$ cat src/rtl/fetch_unit_pkg.sv
// Shared types and constants for the instruction fetch stage.
package fetch_unit_pkg;

    localparam int INSTR_W = 16;
    localparam logic [INSTR_W-1:0] NOP_WORD    = 16'h0800;
    localparam logic [4:0]         HALT_OPCODE = 5'b00000;

    typedef enum logic [1:0] {
        FETCH,
        WAIT,
        HOLD,
        HALTED
    } fetch_state_e;

    function automatic logic is_halt(input logic [INSTR_W-1:0] word);
        return word[INSTR_W-1 -: 5] == HALT_OPCODE;
    endfunction

endpackage

$ cat src/rtl/fetch_unit_pc_reg.sv
// Program counter register: synchronous reset to RESET_PC, loads d when en is high.
module fetch_unit_pc_reg #(
    parameter logic [15:0] RESET_PC = 16'h0000
) (
    input  logic        clk,
    input  logic        rst,
    input  logic        en,
    input  logic [15:0] d,
    output logic [15:0] q
);

    always_ff @(posedge clk) begin
        if (rst) begin
            q <= RESET_PC;
        end else if (en) begin
            q <= d;
        end
    end

endmodule

$ cat src/rtl/fetch_unit.sv
// Instruction fetch stage: issues reads at PC, buffers a word across decode stalls,
// handles redirects (flush + refetch) and stops after delivering a HALT.
module fetch_unit
    import fetch_unit_pkg::*;
#(
    parameter logic [INSTR_W-1:0] RESET_PC  = 16'h0000,
    parameter logic [INSTR_W-1:0] NOP_INSTR = NOP_WORD
) (
    input  logic               clk,
    input  logic               rst,
    input  logic               stall,
    input  logic               redirect,
    input  logic [INSTR_W-1:0] redirectPC,
    output logic               imemReq,
    output logic [INSTR_W-1:0] imemAddr,
    input  logic [INSTR_W-1:0] imemRdata,
    input  logic               imemDone,
    output logic [INSTR_W-1:0] instr,
    output logic [INSTR_W-1:0] pcPlus2,
    output logic               instrValid,
    output logic               halted,
    output fetch_state_e       dbg_state
);

    // Memory handshake: imemReq stays high with imemAddr stable until imemDone; every
    // request the memory has seen is answered by exactly one imemDone pulse.
    fetch_state_e       state;
    logic [INSTR_W-1:0] pc;
    logic [INSTR_W-1:0] pc_inc;
    logic [INSTR_W-1:0] pc_next;
    logic [INSTR_W-1:0] buf_q;
    logic [INSTR_W-1:0] word;
    logic               drop_q;
    logic               in_fetch;
    logic               mem_done;
    logic               deliver;
    logic               pc_en;

    assign in_fetch  = (state == FETCH) || (state == WAIT);
    assign mem_done  = in_fetch && imemDone && !drop_q;
    assign word      = (state == HOLD) ? buf_q : imemRdata;
    assign deliver   = !redirect && !stall && (mem_done || (state == HOLD));
    assign pc_inc    = pc + 16'd2;
    assign pc_en     = redirect || deliver;
    assign pc_next   = redirect ? redirectPC : pc_inc;
    assign imemReq   = !rst && in_fetch;
    assign imemAddr  = pc;
    assign dbg_state = state;

    fetch_unit_pc_reg #(.RESET_PC(RESET_PC)) pc_reg (
        .clk (clk),
        .rst (rst),
        .en  (pc_en),
        .d   (pc_next),
        .q   (pc)
    );

    always_ff @(posedge clk) begin
        if (rst) begin
            state      <= FETCH;
            instr      <= NOP_INSTR;
            pcPlus2    <= 16'h0000;
            instrValid <= 1'b0;
            halted     <= 1'b0;
            buf_q      <= '0;
            drop_q     <= 1'b0;
        end else if (redirect) begin
            state      <= FETCH;
            instr      <= NOP_INSTR;
            instrValid <= 1'b0;
            halted     <= 1'b0;
            buf_q      <= '0;
            // A request still outstanding at redirect will answer later; remember to drop it.
            drop_q     <= in_fetch && (drop_q || !imemDone);
        end else begin
            if (deliver) begin
                instr      <= word;
                pcPlus2    <= pc_inc;
                instrValid <= 1'b1;
                if (is_halt(word)) begin
                    halted <= 1'b1;
                    state  <= HALTED;
                end else begin
                    state  <= FETCH;
                end
            end else if (!stall && (state != HALTED)) begin
                instr      <= NOP_INSTR;
                instrValid <= 1'b0;
            end

            case (state)
                FETCH, WAIT: begin
                    if (imemDone && drop_q) begin
                        drop_q <= 1'b0;
                        state  <= WAIT;
                    end else if (imemDone && stall) begin
                        buf_q <= imemRdata;
                        state <= HOLD;
                    end else if (!imemDone) begin
                        state <= WAIT;
                    end
                end
                default: ;
            endcase
        end
    end

endmodule

$ cat config.mk
export PLATFORM = ihp-sg13g2
export DESIGN_NAME = fetch_unit
export DESIGN_NICKNAME = d
export VERILOG_FILES = /design/src/rtl/fetch_unit_pkg.sv /design/src/rtl/fetch_unit_pc_reg.sv /design/src/rtl/fetch_unit.sv
export SDC_FILE = /design/constraint.sdc
export NUM_CORES = 1
export LEC_CHECK = 0
export BUFFER_PORTS_ARGS = -buffer_cell sg13g2_buf_2
export CORE_MARGIN = 22
export CORE_UTILIZATION = 54
export CTS_BUF_LIST = sg13g2_buf_8 sg13g2_buf_16
export DETAILED_ROUTE_END_ITERATION = 6
export PLACE_DENSITY_LB_ADDON = 0.1
export SLEW_MARGIN = 20
export SYNTH_ARGS = -nofsm -noshare
export SYNTH_HDL_FRONTEND = slang
export SYNTH_SLANG_ARGS = --single-unit
$ cat constraint.sdc
create_clock -name clk -period 1.4 [get_ports clk]
set_input_delay 0.21 -clock clk [delete_from_list [all_inputs] [get_ports clk]]
set_output_delay 0.21 -clock clk [all_outputs]
set_load 0.02 [all_outputs]
== Yosys cells after proc, flatten, opt, wreduce, memory -nomap -nowiden ==
Index checks and enable logic that the tools add are counted.

* Word-level logic and storage cells: 58
* Output and inout bits: 53
* Flip-flop bits (word level): 69
* Input bits: 37

* Equal/unequal tests: 3
* Add/sub/neg operators: 1
* Bitwise operators: 2
* Reductions and logical operators: 29
* Mux-type cells: 15

{| class="wikitable"
|+ Operators by type and width
! operator !! number
|-
| 16-bit two-way mux || 4
|-
| 16-bit by 2-bit adder with 16-bit output, second input constant || 1
|-
| 2-bit two-way mux || 6
|-
| 1-bit logical AND || 9
|-
| 2-bit AND reduction || 3
|-
| 2-bit nonzero test || 3
|-
| 1-bit logical NOT || 5
|-
| 5-bit logical NOT || 1
|-
| 1-bit two-way mux || 5
|-
| 1-bit logical OR || 4
|-
| 2-bit OR reduction || 2
|-
| 3-bit AND reduction || 1
|-
| 2-bit by 1-bit == test with 1-bit output, second input constant || 1
|-
| 2-bit == test, second input constant || 1
|-
| 2-bit logical NOT || 1
|-
| 2-bit inequality test, second input constant || 1
|-
| 1-bit NOT || 2
|}

== Depth between registers and ports, before layout ==
Gate-level depths: netlist of run 1.

* Depth after elaboration: 11
* Gate-level depth with buffers: 8
* Depth with buffers taken out: 5

== Modules after synthesis ==
A second synthesis of run 1 with hierarchy kept.

* Cell total of the unflattened synthesis: 378
* Area, all modules: 6,431.4 um^2

{| class="wikitable"
|+ By module, submodules not included
! module !! cells each !! instances !! area an instance (um^2) !! sequential area each (um^2)
|-
| fetch_unit || 309 || 1 || 5,108.7 || 2,596.4
|-
| fetch_unit_pc_reg || 69 || 1 || 1,322.7 || 783.8
|}

== Worst setup path after synthesis of run 1 ==
OpenSTA, ideal clock, no wires.

* Path kind: register to register
* Start point: reg pc_reg.q[1]
* End point: reg pc_reg.q[12]
* Setup time: 129 ps
* Buffers on the path: 1
* Required time: 1,271 ps
* Stages on the path, launching flop included: 7
* Slack: 263 ps
* Arrival: 1,008 ps
* Clock period less this slack: 1,137 ps
* Cell sequence: dfrbpq_1 -> nand3_1 -> buf_4 -> nor4_2 -> nand2b_2 -> xor2_1 -> o21ai_1

* Word-level cells in the longest chain between the ends: 2

{| class="wikitable"
|+ RTL lines
! item !! line !! RTL
|-
| start: declaration || fetch_unit_pc_reg.sv:9 || <nowiki>output logic [15:0] q</nowiki>
|-
| start signal: assignment || fetch_unit_pc_reg.sv:14 || <nowiki>q <= RESET_PC;</nowiki>
|-
| start signal: assignment || fetch_unit_pc_reg.sv:16 || <nowiki>q <= d;</nowiki>
|-
| 16-bit by 2-bit adder with 16-bit output || fetch_unit.sv:43 || <nowiki>assign pc_inc = pc + 16'd2;</nowiki>
|-
| 16-bit two-way mux || fetch_unit.sv:45 || <nowiki>assign pc_next = redirect ? redirectPC : pc_inc;</nowiki>
|}

No other way between the ends.
A chain may end at the register's enable or synchronous reset.

== Worst setup path after layout of run 1 ==
* Start point: reg pc_reg.q[2]
* End point: reg pc_reg.q[9]

The elaborated chain is that of the path after synthesis.

==> results of run 1 <==
## where the power goes
| part | internal (mW) | total [mW] | switching [mW] |
|---|---|---|---|
| Clock | 1.73 | 2.43 | 0.697 |
| Combinational | 0.154 | 0.384 | 0.230 |
| Sequential | 2.76 | 2.79 | 0.0378 |
## layout by cell type, fill, tap and decap left out, types with 2 or more instances in the layout
master | netlist | final
a21o_1 | 2 | 2
nor4_1 | 4 | 4
nor2b_1 | 6 | 6
nand2_1 | 45 | 45
nor3_1 | 8 | 8
nand4_1 | 3 | 3
nand2b_1 | 6 | 6
a22oi_1 | 16 | 16
buf_16 | 0 | 16
buf_1 | 17 | 42
a221oi_1 | 4 | 4
o21ai_1 | 27 | 27
inv_1 | 12 | 23
dfrbpq_1 | 69 | 69
xor2_1 | 7 | 7
a21oi_1 | 41 | 41
mux2_1 | 17 | 17
nor2_1 | 40 | 40
tiehi | 1 | 69
buf_2 | 7 | 94
xnor2_1 | 19 | 19
nor3_2 | 4 | 4
nand3_1 | 6 | 6
## flip-flops by register name (all words and copies together), names as in the netlist
| name | cells |
|---|---|
| drop_q | 1 |
| buf_q | 16 |
| instrValid | 1 |
| dbg_state | 2 |
| instr | 16 |
| pcPlus2 | 16 |
| pc_reg.q | 16 |
| halted | 1 |
## area by class of cell
type | count | area, µm²
clock inverters | 11 | 59.9
fillers | 526 | 2900
tie cells | 69 | 501
repair buffers | 136 | 1160
flip-flops and latches | 69 | 3380
multi-input cells | 263 | 2670
clock buffers | 17 | 749
inverters | 12 | 65.3
## what timing repair did
action | CTS | global route
hold endpoints to repair | 0 | 0
gates resized for setup | 0 | 0
setup endpoints to repair | 0 | 4
setup buffers | 0 | 4
## logic make-up after synthesis
kind of cell / count (synthesis) / synth area share (%)
AO/OA/AOI/OAI: 90 / 13.7
flip-flops: 69 / 53.0
other: 1 / 0.114
XOR/XNOR: 26 / 5.92
multiplexers: 17 / 4.84
buffers and inverters: 40 / 5.01
AND/OR/NAND/NOR: 130 / 17.4
## stage by stage
| stage | util (%) | hold slack [ns] | cell area, µm² | setup slack [ns] |
|---|---|---|---|---|
| 2_1_floorplan | - | 0.269 | 6870 | 0.263 |
| 3_3_place_gp | 67.4 | 0.285 | 7740 | 0.114 |
| 3_5_place_dp | 67.4 | 0.290 | 7740 | 0.0481 |
| 4_1_cts | 74.5 | 0.0823 | 8550 | 0.0948 |
| 5_1_grt | 74.7 | 0.0793 | 8580 | 0.0153 |
| 6_report | 74.7 | 0.0971 | 8580 | 0.0813 |
## routing by layer
layer | wire, µm | global-route usage [%] | share of wire [%]
Metal5 | 0 | 0 | 0
Metal2 | 7390 | 22.0 | 55
Metal4 | 528 | 0 | 3.9
Metal3 | 5460 | 11.3 | 41
## how the worst max path moves through the flow
stage / from / end / slack, ns / cells past startpoint
2_1_floorplan: pc_reg.q[1]$_SDFFE_PP0P_ / pc_reg.q[12]$_SDFFE_PP0P_ / 0.26 / 6
3_3_place_gp: imemDone / pc_reg.q[14]$_SDFFE_PP0P_ / 0.11 / 8
3_5_place_dp: imemDone / pc_reg.q[14]$_SDFFE_PP0P_ / 0.05 / 8
4_1_cts: dbg_state[1]$_SDFF_PP0_ / pc_reg.q[9]$_SDFFE_PP0P_ / 0.09 / 7
5_1_grt: dbg_state[1]$_SDFF_PP0_ / pcPlus2[13]$_SDFFE_PP0P_ / 0.02 / 8
6_report: pc_reg.q[2]$_SDFFE_PP0P_ / pc_reg.q[9]$_SDFFE_PP0P_ / 0.08 / 6
## worst min-delay path, cell delays in order
cell	delay, ns
buf_2	0.06
nand3_1	0.04
o21ai_1	0.04
==> qor.txt, run 1 <==
FF-to-FF path depth -> 6
Hold_sp -> redirectPC[12]
CP delay by family, top -> simple AND/OR/NAND/NOR gates
Static leakage -> 238 nW
Drt first pass iters -> 4
Worst vdd ir -> 7.63 mV
RSZ-0062 raised after global routing -> false
Nets -> 605
Slew Limit Fails -> 0
Commonest cells post-synth -> dfrbpq_1 (69), nand2_1 (45), a21oi_1 (41), nor2_1 (40), o21ai_1 (27)
Top Ports -> 90
Cts hold-fix bufs -> 0
Fin. Hold Viols -> 0
Final setup fails -> 0
DP Wirelength -> 10400 µm
Worst flop-to-flop path startpoint -> pc_reg.q[2]$_SDFFE_PP0P_
Reg2reg end -> pc_reg.q[9]$_SDFFE_PP0P_
Initial antenna violation count -> 0
Bufs and invs on worst path -> 1
Hold path depth -> 3
Starting Density -> 55.5%
Max-capacitance violation count -> 0
Synth top area share -> 53.0%
Gr ovfl total -> 0
DR iter-0 viols -> 148
H-tree lvl count -> 4
Post-Syn Area -> 0.00638 mm²
Die Y -> 153 µm
DR vias/cell -> 5.31
Port Buffers -> 89
Die ar. -> 0.0233 mm²
Setup TNS -> 0 ns
Cell Count, Final, Fillers Out -> 577
Status -> complete, but fails checks
FP Rows -> 28
Power per cell area -> 653 mW/mm²
Seq/Total Area, Yosys -> 53.0%
Post-Syn Area per Cell -> 17.1 µm²
Gr usage total -> 7.99%
N_taps -> 0
TritonCTS clock tree -> done
Routed wire length -> 13400 µm
Worst slew margin -> 89.1%
Critical Path RT -> 1.55 ns
Final worst path period share -> 94.2%
Top cells by area, synth -> dfrbpq_1 (53%), a21oi_1 (5.8%), nand2_1 (5.1%), mux2_1 (4.8%), nor2_1 (4.6%)
Largest net degree at the start of global routing -> 17
Warnings from Yosys -> 1
Worst setup path class -> register to register
Via count -> 3065
PnR Total Power -> 5.60 mW
Diode count -> 0
Failing checks -> max-fanout violations
Area of the core -> 0.0115 mm²
Area leader, netlist -> dfrbpq_1
Max incr delay on CP -> 0.26 ns
Final antenna-violating net count -> 0
Layout area overhead -> 34.6%
DIE WIDTH -> 153 µm
Count leader, synth -> dfrbpq_1
Placed Cells -> 545
Slack of the worst reg-to-reg path -> 0.08 ns
Min Clock Period, post-route -> 1.32 ns
RePlAce Congestion -> 0.520
Synth Flop Type -> dfrbpq_1
# DRC -> 0
Max clock buf depth -> 2
Post-synth cell types -> 32
Pins over their fanout limit -> 1
Yosys reg bits -> 69
Hold Path End -> pc_reg.q[12]$_SDFFE_PP0P_
Post-Syn Instances -> 373
CP cell instances -> nand3_1 > buf_1 > or3_2 > nor2_1 > xnor2_1 > a21oi_1
Clk sinks -> 69
Crit Path Max Fanout -> 7
Vias in the first global route -> 3145
Clock Pin Slew Worst Setup and Hold Paths -> 0.03 ns
Worst-Skew Late Latency -> 0.29 ns
CP max stage cell -> nand3_1
Clock buffers created by TritonCTS -> 17
Layout Skew -> 0.00499 ns
Clock Tree Root -> buf_8
Worst endpoint data arrival time -> 1.47 ns
Worst-Margin Slew -> 0.273 ns
Crit. End Element -> register
Fmax -> 758 MHz
Fraction of layout cells with a size suffix above 1 -> 21.1%
Crit path launch type -> register
Wirelength per Cell -> 23.2 µm
Hold crit path type -> primary input to register
First-pass GRT wire length -> 20800 µm
Note: power is estimated with default switching activity, not from simulation.
==> run 2: changes to the inputs <==
--- a/config.mk
+++ b/config.mk
@@ -7,9 +7,10 @@
 export LEC_CHECK = 0
 export BUFFER_PORTS_ARGS = -buffer_cell sg13g2_buf_2
 export CORE_MARGIN = 22
-export CORE_UTILIZATION = 54
+export CORE_UTILIZATION = 49
 export CTS_BUF_LIST = sg13g2_buf_8 sg13g2_buf_16
 export DETAILED_ROUTE_END_ITERATION = 6
+export MAX_ROUTING_LAYER = Metal4
 export PLACE_DENSITY_LB_ADDON = 0.1
 export SLEW_MARGIN = 20
 export SYNTH_ARGS = -nofsm -noshare
==> constraint.sdc (replaced) <==
create_clock -name clk -period 1.1 [get_ports clk]
set_input_delay 0.165 -clock clk [delete_from_list [all_inputs] [get_ports clk]]
set_output_delay 0.165 -clock clk [all_outputs]
set_load 0.02 [all_outputs]
==> run 2 against run 1 <==
Sequential share of layout area down 1.8 points. The flow finishes with violations (max-fanout violations, negative setup slack). Largest cell class unchanged. Cell area is 5.5% higher. Maximum frequency up 15%. Clock skew rose by 0.0040 ns. Clock-buffer cell count stayed put.
==> qor.txt, run 2 (synthesis gave the netlist of run 1 again) <==
Final worst path period share -> 104%
Most frequent cells in the layout -> buf_2 (111), tiehi (69), dfrbpq_1 (58)
Layout area overhead -> 42.0%
Worst-Margin Slew -> 0.199 ns
Pins over their fanout limit -> 1
Reg2reg end -> pc_reg.q[9]$_SDFFE_PP0P_
Crit path launch type -> register
Critical Path RT -> 1.26 ns
Commonest non-fill, non-tap cell in the layout -> buf_2
Worst vdd ir -> 21.0 mV
Area of the core -> 0.0125 mm²
Wirelength per Cell -> 22.6 µm
Footprint of the multi-input gates -> 0.00273 mm²
Nets -> 635
FF-to-FF path depth -> 7
Gr usage total -> 10.6%
Setup TNS -> -0.114 ns
WHS -> 0.0473 ns
Gr ovfl total -> 0
Seq. cell area -> 0.00340 mm²
Min setup slack post-route -> -0.0456 ns
Hold Path End -> buf_q[0]$_SDFFE_PP0P_
Worst-Skew Late Latency -> 0.29 ns
Via count -> 3202
Hold_sp -> imemRdata[0]
Max-capacitance violation count -> 0
Clock buffers created by TritonCTS -> 17
H-tree lvl count -> 4
Min Clock Period, post-route -> 1.15 ns
DIE WIDTH -> 158 µm
Fmax -> 873 MHz
Worst endpoint data arrival time -> 1.31 ns
Fraction of layout cells with a size suffix above 1 -> 28.0%
TritonCTS clock tree -> done
Layout Skew -> 0.00896 ns
RePlAce Congestion -> 0.608
Final setup fails -> 5
Max clock buf depth -> 2
Cell Count, Final, Fillers Out -> 611
N_taps -> 0
Placed Cells -> 566
Die Y -> 158 µm
# DRC -> 0
Crit. End Element -> register
Power per cell area -> 797 mW/mm²
Fin. Hold Viols -> 0
Port Buffers -> 89
Worst setup path class -> register to register
DR vias/cell -> 5.24
Drt first pass iters -> 4
DP Wirelength -> 10600 µm
Placed instance area -> 0.00797 mm²
Static leakage -> 272 nW
Hold path depth -> 3
Status -> complete, but fails checks
Routed wire length -> 13800 µm
Top Ports -> 90
Initial antenna violation count -> 0
Largest net degree at the start of global routing -> 17
Clk sinks -> 69
FP Rows -> 29
Failing checks -> max-fanout violations, negative setup slack
Diode count -> 0
Slew Limit Fails -> 0
RSZ-0062 raised after global routing -> true
Worst slew margin -> 92.1%
Worst flop-to-flop path startpoint -> pc_reg.q[7]$_SDFFE_PP0P_
Slack of the worst reg-to-reg path -> -0.05 ns
First-pass GRT wire length -> 21000 µm
Die ar. -> 0.0250 mm²
Clock Pin Slew Worst Setup and Hold Paths -> 0.03 ns
DR iter-0 viols -> 142
Final antenna-violating net count -> 0
Clock Tree Root -> buf_8
Design Area, Final -> 0.00906 mm²
PnR Total Power -> 7.21 mW
Vias in the first global route -> 3382
Cts hold-fix bufs -> 0
Fillers -> 589
Starting Density -> 51.1%
Crit Path Max Fanout -> 3
Hold crit path type -> primary input to register
-- run 2: cell count changes in the layout (fill, tap and decap cells not counted), moves of 3 or more --
cell      previous run  this run
nor3_2               4         7
nor2b_2              1         4
buf_8                1         6
inv_1               23        27
nor2b_1              6         3
buf_2               94       111
buf_1               42        45
nor2_1              40        37
buf_4                0         5
dfrbpq_2             0        11
nor2_2               1         4
dfrbpq_1            69        58
nor3_1               8         5
-- run 2: worst max path at each step --
stage / cells past startpoint / end / slack, ns / from
2_1_floorplan: 5 / pc_reg.q[13]$_SDFFE_PP0P_ / 0.0005 / pc_reg.q[8]$_SDFFE_PP0P_
3_3_place_gp: 7 / pcPlus2[15]$_SDFFE_PP0P_ / -0.006 / pc_reg.q[3]$_SDFFE_PP0P_
3_5_place_dp: 8 / pcPlus2[12]$_SDFFE_PP0P_ / -0.08 / imemDone
4_1_cts: 7 / pc_reg.q[15]$_SDFFE_PP0P_ / -0.02 / pc_reg.q[3]$_SDFFE_PP0P_
5_1_grt: 7 / pc_reg.q[9]$_SDFFE_PP0P_ / -0.10 / pc_reg.q[7]$_SDFFE_PP0P_
6_report: 7 / pc_reg.q[9]$_SDFFE_PP0P_ / -0.05 / pc_reg.q[7]$_SDFFE_PP0P_
-- run 2: what timing repair did --
item / 4_1_cts / 5_1_grt
resized for setup: 9 / 23
setup endpoints to repair: 36 / 35
setup buffers: 5 / 9
pin swaps: 2 / 22
-- run 2: stage by stage --
stage               util [%]  setup WS [ns]
finish                  72.6        -0.0456
global route            72.6         -0.101
CTS                     71.2        -0.0199
detailed placement      63.9        -0.0771
global placement        63.9       -0.00601
floorplan                  -       0.000502
-- run 2: layout make-up --
cell class,instances,share of cell area [%]
inverters,12,0.721
clock buffers,17,8.27
multi-input cells,263,30.2
repair buffers,166,16.8
clock inverters,15,0.902
tie cells,69,5.53
flip-flops and latches,69,37.5
-- run 2: worst max-delay path, stage by stage, from the launching register on --
cell	delay, ns
dfrbpq_2	0.18
nand4_1	0.20
buf_2	0.15
buf_4	0.08
or3_2	0.18
nor2_2	0.07
xnor2_1	0.09
a21oi_1	0.07
-- run 2: routing by layer --
metal,track usage [%],part of all wire [%],wire length (µm)
Metal2,19.5,55,7560
Metal3,11.7,42,5850
Metal4,0.112,2.6,365
Metal5,-,0,0
-- run 2: report_power, final --
| part | switching [mW] | total [mW] | internal, mW |
|---|---|---|---|
| Sequential | 0.0378 | 3.55 | 3.52 |
| Clock | 0.912 | 3.13 | 2.21 |
| Combinational | 0.312 | 0.537 | 0.225 |
| Total | 1.26 | 7.21 | 5.95 |
